--- src/rtl/cpu_types_pkg.sv ---
// Shared CPU types: word type plus memory
// arbiter owner and state encodings.
package cpu_types_pkg;

  typedef logic [31:0] word_t;

  typedef enum logic [1:0] {
    OWN_I0 = 2'd0,
    OWN_I1 = 2'd1,
    OWN_D  = 2'd2
  } arb_owner_t;

  typedef enum logic [0:0] {
    IDLE   = 1'b0,
    ACCESS = 1'b1
  } arb_state_t;

endpackage

--- src/rtl/mem_arbiter_if.sv ---
// Requester and RAM side signals of the
// memory arbiter, bundled with modports.
interface mem_arbiter_if;
  import cpu_types_pkg::*;

  logic [1:0]  iREN;
  word_t [1:0] iaddr;
  logic [1:0]  iwait;
  word_t [1:0] iload;
  logic        dREN;
  logic        dWEN;
  word_t       daddr;
  word_t       dstore;
  logic        dwait;
  word_t       dload;
  logic        ramREN;
  logic        ramWEN;
  word_t       ramaddr;
  word_t       ramstore;
  word_t       ramload;
  logic        ramwait;
  logic        timeout_err;

  modport slave (
    input  iREN, iaddr, dREN, dWEN,
    input  daddr, dstore,
    input  ramload, ramwait,
    output iwait, iload, dwait, dload,
    output ramREN, ramWEN,
    output ramaddr, ramstore,
    output timeout_err
  );

  modport master (
    output iREN, iaddr, dREN, dWEN,
    output daddr, dstore,
    output ramload, ramwait,
    input  iwait, iload, dwait, dload,
    input  ramREN, ramWEN,
    input  ramaddr, ramstore,
    input  timeout_err
  );

endinterface

--- src/rtl/rr_picker.sv ---
// Two-way round-robin pick; the pointer
// register itself lives in the parent.
module rr_picker (
  input  logic [1:0] i_req,
  input  logic       i_ptr,
  output logic       o_pick,
  output logic       o_ptr_nxt
);

  assign o_pick    = i_req[i_ptr] ? i_ptr : ~i_ptr;
  assign o_ptr_nxt = ~o_pick;

endmodule

--- src/rtl/mem_arbiter.sv ---
// Shares one RAM port between two fetch
// ports and the data port, one access at a time.
module mem_arbiter
  import cpu_types_pkg::*;
#(
  parameter int STARVE_LIMIT   = 4,
  parameter int TIMEOUT_CYCLES = 1024
) (
  input  logic CLK,
  input  logic RST,
  mem_arbiter_if.slave bus
);

  localparam int SW = $clog2(STARVE_LIMIT + 1);
  localparam int TW = $clog2(TIMEOUT_CYCLES + 1);
  localparam logic [SW-1:0] ST_MAX =
    SW'(STARVE_LIMIT);
  localparam logic [TW-1:0] TO_MAX =
    TW'(TIMEOUT_CYCLES);
  localparam logic [TW-1:0] TO_LAST =
    TW'(TIMEOUT_CYCLES - 1);

  arb_state_t r_state;
  arb_owner_t r_owner;
  word_t      r_addr;
  word_t      r_store;
  logic       r_wr;
  logic       r_rr_ptr;
  logic [SW-1:0] r_starve;
  logic [TW-1:0] r_to_cnt;
  logic       r_to_err;

  logic w_idle;
  logic w_access;
  logic w_any_i;
  logic w_any_d;
  logic w_grant_i;
  logic w_grant_d;
  logic w_pick;
  logic w_ptr_nxt;
  logic w_done;
  logic [1:0] w_iwait;

  rr_picker u_rr (
    .i_req     (bus.iREN),
    .i_ptr     (r_rr_ptr),
    .o_pick    (w_pick),
    .o_ptr_nxt (w_ptr_nxt)
  );

  assign w_idle   = (r_state == IDLE);
  assign w_access = (r_state == ACCESS);
  assign w_any_i  = |bus.iREN;
  assign w_any_d  = bus.dREN | bus.dWEN;

  // Starved fetch beats data; else data first.
  assign w_grant_i = w_idle && w_any_i &&
    ((r_starve == ST_MAX) || !w_any_d);
  assign w_grant_d = w_idle && w_any_d &&
    !w_grant_i;

  // FSM and request latches for the access.
  always_ff @(posedge CLK or posedge RST) begin
    if (RST) begin
      r_state <= IDLE;
      r_owner <= OWN_I0;
      r_addr  <= '0;
      r_store <= '0;
      r_wr    <= 1'b0;
    end else begin
      unique case (r_state)
        IDLE: begin
          if (w_grant_i) begin
            r_owner <= w_pick ? OWN_I1 : OWN_I0;
            r_addr  <= bus.iaddr[w_pick];
            r_store <= '0;
            r_wr    <= 1'b0;
            r_state <= ACCESS;
          end else if (w_grant_d) begin
            r_owner <= OWN_D;
            r_addr  <= bus.daddr;
            r_store <= bus.dstore;
            r_wr    <= bus.dWEN;
            r_state <= ACCESS;
          end
        end
        ACCESS: begin
          if (!bus.ramwait) r_state <= IDLE;
        end
        default: r_state <= IDLE;
      endcase
    end
  end

  // Round-robin pointer and starvation count.
  always_ff @(posedge CLK or posedge RST) begin
    if (RST) begin
      r_rr_ptr <= 1'b0;
      r_starve <= '0;
    end else if (w_grant_i) begin
      r_rr_ptr <= w_ptr_nxt;
      r_starve <= '0;
    end else if (w_idle && !w_any_i) begin
      r_starve <= '0;
    end else if (w_grant_d && r_starve != ST_MAX) begin
      r_starve <= r_starve + SW'(1);
    end
  end

  // RAM stall counter and sticky timeout flag.
  always_ff @(posedge CLK or posedge RST) begin
    if (RST) begin
      r_to_cnt <= '0;
      r_to_err <= 1'b0;
    end else if (w_grant_i || w_grant_d) begin
      r_to_cnt <= '0;
    end else if (w_access && bus.ramwait &&
                 r_to_cnt != TO_MAX) begin
      r_to_cnt <= r_to_cnt + TW'(1);
      if (r_to_cnt == TO_LAST) r_to_err <= 1'b1;
    end
  end

  assign w_done = w_access && !bus.ramwait;

  assign w_iwait[0] = !(w_done && r_owner == OWN_I0);
  assign w_iwait[1] = !(w_done && r_owner == OWN_I1);

  assign bus.iwait    = w_iwait;
  assign bus.iload[0] = w_iwait[0] ? '0 : bus.ramload;
  assign bus.iload[1] = w_iwait[1] ? '0 : bus.ramload;
  assign bus.dwait    = !(w_done && r_owner == OWN_D);
  assign bus.dload    = bus.dwait ? '0 : bus.ramload;

  assign bus.ramREN   = w_access && !r_wr;
  assign bus.ramWEN   = w_access && r_wr;
  assign bus.ramaddr  = r_addr;
  assign bus.ramstore = r_store;
  assign bus.timeout_err = r_to_err;

endmodule

--- src/flat_wrapper.sv ---
// flat-port wrapper written by rule: the top's interface ports become plain ports
module mem_arbiter_flat import cpu_types_pkg::*;
#(
  parameter int STARVE_LIMIT   = 4,
  parameter int TIMEOUT_CYCLES = 1024
)
  (CLK, RST, bus_iREN, bus_iaddr, bus_dREN, bus_dWEN, bus_daddr, bus_dstore, bus_ramload, bus_ramwait, bus_iwait, bus_iload, bus_dwait, bus_dload, bus_ramREN, bus_ramWEN, bus_ramaddr, bus_ramstore, bus_timeout_err);
  mem_arbiter_if bus_i ();
  input  logic CLK;
  input  logic RST;
  input wire logic [$bits(bus_i.iREN)-1:0] bus_iREN;
  input wire logic [$bits(bus_i.iaddr)-1:0] bus_iaddr;
  input wire logic [$bits(bus_i.dREN)-1:0] bus_dREN;
  input wire logic [$bits(bus_i.dWEN)-1:0] bus_dWEN;
  input wire logic [$bits(bus_i.daddr)-1:0] bus_daddr;
  input wire logic [$bits(bus_i.dstore)-1:0] bus_dstore;
  input wire logic [$bits(bus_i.ramload)-1:0] bus_ramload;
  input wire logic [$bits(bus_i.ramwait)-1:0] bus_ramwait;
  output wire logic [$bits(bus_i.iwait)-1:0] bus_iwait;
  output wire logic [$bits(bus_i.iload)-1:0] bus_iload;
  output wire logic [$bits(bus_i.dwait)-1:0] bus_dwait;
  output wire logic [$bits(bus_i.dload)-1:0] bus_dload;
  output wire logic [$bits(bus_i.ramREN)-1:0] bus_ramREN;
  output wire logic [$bits(bus_i.ramWEN)-1:0] bus_ramWEN;
  output wire logic [$bits(bus_i.ramaddr)-1:0] bus_ramaddr;
  output wire logic [$bits(bus_i.ramstore)-1:0] bus_ramstore;
  output wire logic [$bits(bus_i.timeout_err)-1:0] bus_timeout_err;
  assign bus_i.iREN = bus_iREN;
  assign bus_i.iaddr = bus_iaddr;
  assign bus_i.dREN = bus_dREN;
  assign bus_i.dWEN = bus_dWEN;
  assign bus_i.daddr = bus_daddr;
  assign bus_i.dstore = bus_dstore;
  assign bus_i.ramload = bus_ramload;
  assign bus_i.ramwait = bus_ramwait;
  assign bus_iwait = bus_i.iwait;
  assign bus_iload = bus_i.iload;
  assign bus_dwait = bus_i.dwait;
  assign bus_dload = bus_i.dload;
  assign bus_ramREN = bus_i.ramREN;
  assign bus_ramWEN = bus_i.ramWEN;
  assign bus_ramaddr = bus_i.ramaddr;
  assign bus_ramstore = bus_i.ramstore;
  assign bus_timeout_err = bus_i.timeout_err;
  mem_arbiter #(.STARVE_LIMIT(STARVE_LIMIT), .TIMEOUT_CYCLES(TIMEOUT_CYCLES)) u_core (.CLK(CLK), .RST(RST), .bus(bus_i));
endmodule
--- config.mk ---
export PLATFORM = asap7
export DESIGN_NAME = mem_arbiter_flat
export DESIGN_NICKNAME = d
export VERILOG_FILES = /design/src/rtl/cpu_types_pkg.sv /design/src/rtl/mem_arbiter_if.sv /design/src/rtl/rr_picker.sv /design/src/rtl/mem_arbiter.sv /design/src/flat_wrapper.sv
export SDC_FILE = /design/constraint.sdc
export NUM_CORES = 1
export LEC_CHECK = 0
export BUFFER_PORTS_ARGS = -buffer_cell BUFx2_ASAP7_75t_R
export CORE_ASPECT_RATIO = 1.25
export CORE_MARGIN = 1
export CORE_UTILIZATION = 45
export CORNER = BC
export CTS_CLUSTER_DIAMETER = 8
export DETAILED_ROUTE_END_ITERATION = 8
export PLACE_DENSITY = 0.79
export SYNTH_ARGS = -nofsm -noshare
export SYNTH_HDL_FRONTEND = slang
export SYNTH_HIERARCHICAL = 1
export SYNTH_MINIMUM_KEEP_SIZE = 0
export SYNTH_SLANG_ARGS = --single-unit
--- constraint.sdc ---
# times in ps, capacitances in fF
create_clock -name CLK -period 563 [get_ports CLK]
set_input_delay 0 -clock CLK [delete_from_list [all_inputs] [get_ports CLK]]
set_output_delay 0 -clock CLK [all_outputs]
set_load 1 [all_outputs]
==> results of run 1 <==
==> layout by cell type (no fill, tap or decap), types with 2 or more instances in the layout <==
| master | netlist | layout |
|---|---|---|
| OA211x2 | 33 | 33 |
| NOR2x1 | 4 | 4 |
| AND4x1 | 3 | 3 |
| AND3x1 | 41 | 41 |
| AO21x1 | 36 | 36 |
| TIEHIx1 | 1 | 84 |
| AO22x1 | 32 | 32 |
| NAND2x2 | 2 | 2 |
| AO22x2 | 33 | 33 |
| OR5x1 | 2 | 2 |
| XNOR2x2 | 3 | 3 |
| OA21x2 | 4 | 4 |
| AND2x2 | 106 | 106 |
| INVx1 | 115 | 114 |
| OR4x1 | 3 | 3 |
| OR3x1 | 6 | 6 |
| OAI21x1 | 7 | 7 |
| BUFx12 | 0 | 2 |
| INVx3 | 0 | 2 |
| BUFx3 | 14 | 5 |
| BUFx4 | 0 | 9 |
| NAND2x1 | 35 | 35 |
| AOI21x1 | 32 | 32 |
| XOR2x2 | 2 | 2 |
| BUFx2 | 37 | 571 |
| OR2x2 | 4 | 4 |
| DFFASRHQNx1 | 84 | 84 |
==> flip-flops by register name (all words and copies together), names as in the netlist <==
name,count
u_core/r_to_cnt,11
u_core/r_rr_ptr,1
u_core/r_starve,3
u_core/bus.ramstore,32
u_core/r_state,1
u_core/bus.ramaddr,32
u_core/bus.timeout_err,1
u_core/r_wr,1
u_core/r_owner,2
==> worst max path at each step <==
stage | slack [ps] | start | cells after the start | end
2_1_floorplan | 366 | u_core/r_rr_ptr | 9 | u_core/bus.ramaddr[10]
3_3_place_gp | 241 | u_core/r_state | 3 | u_core/r_rr_ptr
3_5_place_dp | 239 | bus_iREN[1] | 5 | u_core/bus.ramaddr[3]
4_1_cts | 228 | u_core/r_state | 5 | bus_iload[57]
5_1_grt | 208 | u_core/r_state | 4 | u_core/r_rr_ptr
6_report | 219 | u_core/r_state | 5 | bus_iload[44]
==> final cells by class <==
cell class | count | area, um^2
fillers | 826 | 50.0
repair buffers | 576 | 42.1
multi-input cells | 394 | 40.9
flip-flops and latches | 84 | 31.8
inverters | 115 | 5.04
tie cells | 84 | 3.67
well taps | 110 | 3.21
clock buffers | 12 | 1.46
clock inverters | 4 | 0.554
==> metrics by stage <==
| stage | instances | cell area, um^2 | utilization [%] | power [mW] | setup WS, ps |
|---|---|---|---|---|---|
| 2_1_floorplan | 731 | 85.8 | - | 0.957 | 366 |
| 3_3_place_gp | 1125 | 109 | 61.2 | 1.14 | 241 |
| 3_5_place_dp | 1125 | 109 | 61.2 | 1.15 | 239 |
| 4_1_cts | 1370 | 128 | 71.7 | 1.41 | 228 |
| 5_1_grt | 1379 | 129 | 72.1 | 1.47 | 208 |
| 6_report | 1379 | 129 | 72.1 | 1.43 | 219 |
==> critical path: stages, from the launching register on <==
cell and delay, ps:
DFFASRHQNx1 83, BUFx3 46, NOR2x1 19, AND3x1 72, AND2x2 31, BUFx2 14
==> power breakdown <==
| group | internal, mW | switching [mW] |
|---|---|---|
| clock network | 0.0690 | 0.0806 |
| logic | 0.471 | 0.406 |
| registers | 0.353 | 0.0468 |
| total | 0.893 | 0.533 |
==> per-layer routing <==
layer | vias to the layer above | global-route usage [%] | share of wire (%)
M1 | 3279 | - | -
M2 | 4247 | 25.2 | 32
M3 | 691 | 24.8 | 49
M4 | 147 | 5.65 | 14
M5 | 0 | 3.65 | 4.7
M6 | 0 | 0 | 0
M7 | - | 0 | 0
==> cell families (layout without fill, tap and decap cells) <==
family | Yosys count | after routing | share of synthesized area (%)
and+or+nand+nor | 208 | 208 | 22.6
AOI/OAI and AO/OA | 181 | 181 | 26.2
buffers and inverters | 169 | 707 | 11.4
DFF | 84 | 84 | 38.8
xor gates and xnor gates | 5 | 5 | 0.976
other | 1 | 84 | 0.0532
==> what timing repair did <==
| action | in CTS | in global routing |
|---|---|---|
| hold buffers | 229 | 9 |
| setup endpoints to repair | 0 | 0 |
| hold endpoints to repair | 103 | 8 |
==> impl_metrics.toml, run 1 <==
[routing]
drtIter0Drc = 225
via_count = 8364
dr.pass1.iters = 4
viasPerCell = 6.07
drc_errors = 0
routedWlPerCell_um = 1.79
ant_nets = 0
m2_length_um = 782
wl_m4_um = 349
wl_m3_um = 1210
routed_wl_um = 2460

[placed_design]
dp_hpwl_um = 1700
port_buffers = 332
gp_congestion = 0.563

[yosys]
synth-seq-cells = 84
async_flop_share_pct = 100
ys_seq_area_share_pct = 38.8
synth_cell_types = 31
synth_common_cells = "115 x INVx1, 106 x AND2x2, 84 x DFFASRHQNx1"
yosys.area.top_type = "DFFASRHQNx1"
yosys_warnings = 34
ys_top_cells_by_area = "DFFASRHQNx1 39%, AND2x2 11%, INVx1 6.1%"
synthCells = 648
synth_top_cell_area_share_pct = 38.8
syn_avg_cell_area_um2 = 0.127
yosys_most_used_dff = "DFFASRHQNx1"
synth_area_um2 = 82.2
synth.most_common_cell = "INVx1"

[timing]
min_period_ps = 344
slew_headroom_pct = 36.6
rsz0062_at_grt = "false"
hold_slack_ps = 2.17
finClkSkew_ps = 3.17
min_period_over_period_pct = 61.0
hold_viol_final = 0
setup_violations = 0
final_max_slew_viol_count = 0
finalSetupTns_ps = 0
tightest_slew_ps = 203
fmax_ghz = 2.91

[critical_path]
required_ps = 563
critical_path.max_fanout = 33
r2r_setup_slack_ps = 226
startpoint_type = "register"
crit_arrival_ps = 344
criticalPathCategory = "register to primary output"
cp-end-kind = "primary output"
r2r_end = "u_core/r_rr_ptr"
r2r-start = "u_core/r_state"
ff2ff_path_depth = 4

[finish]
drive_gt1_share_pct = 61.6
n_antenna_cell = 0
area_growth_pct = 56.8
layout.nets = 1431

[floorplanning]
ios = 333
core_area_um2 = 179
rows = 55
die_width_um = 14.1
die_area_um2 = 241
dieHeight_um = 17.1
initial_core_util_pct = 46.0

[grt]
gr-usage-all-layers_pct = 12.1
grt_pass1_wl_um = 3840
grt_start_max_net_pins = 69
grt_overflow = 0
grt_pass1_vias = 7983

[clocking]
cts_tree = "done"
cts_setup_buffers = 0
cts_sinks = 84
clk_latency_ps = 48
clk_pin_slew_ps = 21
cts_resized = 0
clockRootBuffer = "BUFx4"
numCtsBuffers = 9
htreeDepth = 3
clk_path_buf_depth = 2

[worst_hold_path]
hold_path_class = "input pin to register"
hp-start = "bus_iaddr[11]"
whs_path_depth = 6
hold-path-endpoint = "u_core/bus.ramaddr[11]"

[power]
powerDensity_nw_per_um2 = 11100
p_leak_nw = 67.0
ir_worst_vdd_uv = 4820

[outcome]
outcome = "finished, final reports clean"

[job]
drv_cap = 0
No activity file was read; power rests on OpenSTA's default activity.
==> run 2: changes to the inputs <==
==> constraint.sdc (replaced) <==
# times in ps, capacitances in fF
create_clock -name CLK -period 340 [get_ports CLK]
set_input_delay 0 -clock CLK [delete_from_list [all_inputs] [get_ports CLK]]
set_output_delay 0 -clock CLK [all_outputs]
set_load 1 [all_outputs]
==> impl_metrics.toml, run 2 (synthesized netlist as in run 1, its figures left out) <==
[grt]
grt_start_max_net_pins = 68
grt_pass1_vias = 8303
grt_pass1_wl_um = 4050
grt_overflow = 0
gr-usage-all-layers_pct = 12.9

[critical_path]
max_stage_delay_ps = 84
cp-end-kind = "register"
cp-startpoint = "u_core/r_state"
critical_path.max_fanout = 66
crit_top_cell = "BUFx2"
r2r-start = "u_core/r_state"
crit_arrival_ps = 340
path_delay_family = "compound AO/OA/AOI/OAI gates"
worstPathCellList = "OA21x2 > BUFx3 > OA211x2 > BUFx2 > AOI21x1 > AO22x1 > BUFx2"
required_ps = 377
crit_buf_inv = 3
criticalPathCategory = "register to register"
startpoint_type = "register"
cp_slowest_cell = "DFFASRHQNx1"

[timing]
finClkSkew_ps = 3.49
slew_headroom_pct = 43.9
min_period_ps = 303
setup_violations = 0
final_max_slew_viol_count = 0
rsz0062_at_grt = "false"
finalSetupTns_ps = 0
hold_viol_final = 0
fmax_ghz = 3.30
tightest_slew_ps = 179
min_period_over_period_pct = 89.2

[power]
power_frac_seq_pct = 27.7
pwr-share-comb_pct = 62.7
powerDensity_nw_per_um2 = 18100
power_mw = 2.39
p_switching_uw = 927
switching_share_pct = 38.8
p_int_mw = 1.46
ir_worst_vdd_uv = 5760
p_leak_nw = 69.2
power.clock.fraction_pct = 9.6

[routing]
routed_wl_um = 2750
routedWlPerCell_um = 1.94
dr.pass1.iters = 4
via_count = 8864
drtIter0Drc = 218
ant_nets = 0
drc_errors = 0
viasPerCell = 6.25

[floorplanning]
die_area_um2 = 241
core_area_um2 = 179
dieHeight_um = 17.1
die_width_um = 14.1
rows = 55
ios = 333
initial_core_util_pct = 46.0

[clocking]
clk_latency_ps = 50
clk_pin_slew_ps = 22
numCtsBuffers = 9
cts_tree = "done"
cts_sinks = 84
htreeDepth = 3
clk_path_buf_depth = 2
clockRootBuffer = "BUFx4"
cts_resized = 0

[outcome]
outcome = "finished, final reports clean"

[worst_hold_path]
hold_path_class = "input pin to register"
hp-start = "bus_iaddr[57]"

[placed_design]
gp_congestion = 0.590
dp_hpwl_um = 1740
port_buffers = 332

[finish]
drive_gt1_share_pct = 62.8
final_cell_mix = "603 x BUFx2, 114 x INVx1, 106 x AND2x2"
area_growth_pct = 60.6
nFillCells = 799
n_antenna_cell = 0
layout.nets = 1471
final_common_cell = "BUFx2"

[job]
drv_cap = 0
==> run 2: repair_timing <==
item	in CTS	in global routing
setup buffers	0	0
endpoints found under the setup margin	0	0
hold buffers	231	40
hold endpoints to repair	105	26
==> run 2: stage by stage <==
| stage | worst slack, ps | instance area (um^2) | utilization [%] | hold slack, ps | cells |
|---|---|---|---|---|---|
| 6_report | 36.8 | 132 | 73.8 | 1.38 | 1419 |
| 5_1_grt | 34.5 | 132 | 73.8 | 0.0766 | 1419 |
| 4_1_cts | 49.0 | 129 | 72.2 | -19.8 | 1379 |
| 3_5_place_dp | 89.1 | 110 | 61.7 | 23.7 | 1132 |
| 3_3_place_gp | 91.2 | 110 | 61.7 | 23.5 | 1132 |
| 2_1_floorplan | 143 | 85.8 | - | 11.2 | 731 |
==> run 2: layer usage <==
layer	part of all wire (%)	track usage, %	wire length [um]	up-vias
M1	-	-	-	3359
M6	0	0	0	0
M7	0	0	0	-
M2	30	25.5	818	4522
M3	50	26.5	1370	787
M5	6.2	5.52	170	0
M4	14	6.02	394	196
==> run 2: final timing paths <==
path	endpoint	slack [ps]	cells after the start
min	u_core/bus.ramaddr[25]	1	6
max reg2reg	u_core/bus.ramaddr[19]	37	7
max in group asynchronous	u_core/bus.ramaddr[10]	290	6
min reg2reg	u_core/bus.timeout_err	47	2
max	u_core/bus.ramaddr[19]	37	7
min in group asynchronous	u_core/bus.ramstore[15]	2	6
==> run 2: cell type report <==
type | instances | area [um^2] | area share [%]
inverters | 115 | 5.04 | 3.82
repair buffers | 616 | 45.4 | 34.4
clock buffers | 9 | 0.919 | 0.696
tie cells | 84 | 3.67 | 2.78
well taps | 110 | 3.21 | 2.43
flip-flops and latches | 84 | 31.8 | 24.1
multi-input cells | 394 | 40.9 | 31.0
clock inverters | 7 | 0.889 | 0.674
==> run 2: power groups by stage <==
stage                     logic, mW  registers (mW)  clock network (mW)
after floorplan               0.933           0.652                   0
after global placement         1.23           0.667                   0
after detailed placement       1.24           0.671                   0
after CTS                      1.43           0.660               0.229
after global routing           1.56           0.669               0.241
final                          1.50           0.662               0.229
==> run 2: worst register-to-register path: cells and delay by family (launching register included) <==
| family | cells | stage delay [ps] |
|---|---|---|
| AO/OA/AOI/OAI | 4 | 146 |
| flip-flops | 1 | 84 |
| buffers and inverters | 3 | 62 |
==> run 3: changes to the inputs <==
--- a/config.mk
+++ b/config.mk
@@ -8,7 +8,7 @@
 export BUFFER_PORTS_ARGS = -buffer_cell BUFx2_ASAP7_75t_R
 export CORE_ASPECT_RATIO = 1.25
 export CORE_MARGIN = 1
-export CORE_UTILIZATION = 45
+export CORE_UTILIZATION = 43
 export CORNER = BC
 export CTS_CLUSTER_DIAMETER = 8
 export DETAILED_ROUTE_END_ITERATION = 8
==> constraint.sdc (replaced) <==
# times in ps, capacitances in fF
create_clock -name CLK -period 250 [get_ports CLK]
set_input_delay 0 -clock CLK [delete_from_list [all_inputs] [get_ports CLK]]
set_output_delay 0 -clock CLK [all_outputs]
set_load 1 [all_outputs]
==> impl_metrics.toml, run 3 (synthesized netlist as in run 1, its figures left out) <==
[outcome]
outcome = "finished, final reports clean"

[clocking]
cts_sinks = 84
clk_path_buf_depth = 2
clockRootBuffer = "BUFx4"
cts_tree = "done"
numCtsBuffers = 9
ctsHoldBuffers = 233
cts_resized = 0
htreeDepth = 3
clk_latency_ps = 49
cts_setup_buffers = 0
clk_pin_slew_ps = 22

[grt]
grt_pass1_vias = 8323
grt_start_max_net_pins = 55
grt_overflow = 0
grt_pass1_wl_um = 4050
gr-usage-all-layers_pct = 12.4

[finish]
area_growth_pct = 58.9
drive_gt1_share_pct = 62.2
layout.nets = 1451
final_cell_mix = "575 x BUFx2, 114 x INVx1, 106 x AND2x2"
final_common_cell = "BUFx2"
n_antenna_cell = 0
final_area_um2 = 131

[critical_path]
crit_arrival_ps = 243
cp_slowest_cell = "DFFASRHQNx1"
max_stage_delay_ps = 48
critical_path.max_fanout = 33
cp-end-kind = "primary output"
worstPathCellList = "BUFx6f > NOR2x1 > AND3x1 > BUFx3 > AND2x2 > BUFx2"
ff2ff_path_depth = 6
startpoint_type = "register"
crit_buf_inv = 3
path_delay_family = "buffers and inverters"
crit_cells = 6
criticalPathCategory = "register to primary output"
required_ps = 250

[job]
drv_cap = 0

[power]
power.clock.fraction_pct = 9.5
ir_worst_vdd_uv = 8730
p_switching_mw = 1.23
switching_share_pct = 38.6
power_frac_seq_pct = 27.6
p_int_mw = 1.96
pwr-share-comb_pct = 62.8
powerDensity_nw_per_um2 = 24500
p_leak_nw = 68.6

[placed_design]
dp_hpwl_um = 1750
gp_congestion = 0.563
placed_area_um2 = 111
port_buffers = 332

[timing]
finClkSkew_ps = 3.30
rsz0062_at_grt = "false"
min_period_ps = 243
setup_violations = 0
slew_headroom_pct = 75.5
hold_viol_final = 0
final_max_slew_viol_count = 0
tightest_slew_ps = 78.5
finalSetupTns_ps = 0
min_period_over_period_pct = 97.2
fmax_ghz = 4.11

[routing]
m2_length_um = 840
drtIter0Drc = 188
routedWlPerCell_um = 1.85
drc_errors = 0
via_count = 8606
viasPerCell = 6.14
wl_m3_um = 1200
ant_nets = 0
wl_m4_um = 408
routed_wl_um = 2590
dr.pass1.iters = 4

[floorplanning]
rows = 56
ios = 333
die_width_um = 14.4
dieHeight_um = 17.5
initial_core_util_pct = 44.1
core_area_um2 = 186
die_area_um2 = 251

[worst_hold_path]
hold_path_class = "input pin to register"
whs_path_depth = 6
==> run 3: power groups by stage <==
stage / clock network (mW) / registers, mW / logic, mW
after global routing: 0.317 / 0.893 / 2.09
after floorplan: 0 / 0.887 / 1.27
final: 0.304 / 0.883 / 2.01
after CTS: 0.302 / 0.883 / 1.97
after global placement: 0 / 0.893 / 1.70
after detailed placement: 0 / 0.896 / 1.71
==> run 3: routing by layer <==
metal,global-route usage (%),vias up,share of wire [%]
M1,-,3319,-
M2,25.7,4428,32
M3,24.4,723,47
M4,6.40,136,16
M5,4.67,0,5.2
M6,0,0,0
M7,0,-,0
==> run 3: path summary, 6_finish.rpt <==
path	start	end	slack, ps
max	u_core/r_state	bus_iload[11]	7
min	bus_iaddr[12]	u_core/bus.ramaddr[12]	1
max reg2reg	u_core/r_starve[0]	u_core/bus.ramaddr[1]	30
min reg2reg	u_core/bus.timeout_err	u_core/bus.timeout_err	47
max in group asynchronous	RST	u_core/r_rr_ptr	213
min in group asynchronous	RST	u_core/bus.ramaddr[6]	6
==> run 3: worst min-delay path, cell delays in order <==
cell	delay, ps
BUFx2	10
INVx1	4
OA211x2	18
AOI21x1	6
AO22x1	13
BUFx2	13
==> run 3: final cells by class <==
cell class,count,area [um^2]
Tap cell,112,3.27
Fill cell,875,55.6
Clock buffer,9,0.919
Sequential cell,84,31.8
Inverter,115,5.04
Clock inverter,7,0.627
Multi-Input combinational cell,394,40.9
Tie cell,84,3.67
Timing Repair Buffer,596,44.2
==> run 3: through the flow <==
stage          utilization, %  total power, mW  setup slack, ps  hold slack [ps]  std cells
5_1_grt                  70.1             3.30             1.14            0.114       1401
4_1_cts                  69.7             3.16             14.8            -19.2       1391
6_report                 70.1             3.20             6.95             1.11       1401
3_5_place_dp             59.8             2.60             55.9             9.45       1142
2_1_floorplan               -             2.16             53.5             11.2        731
3_3_place_gp             59.8             2.59             57.8             9.96       1142
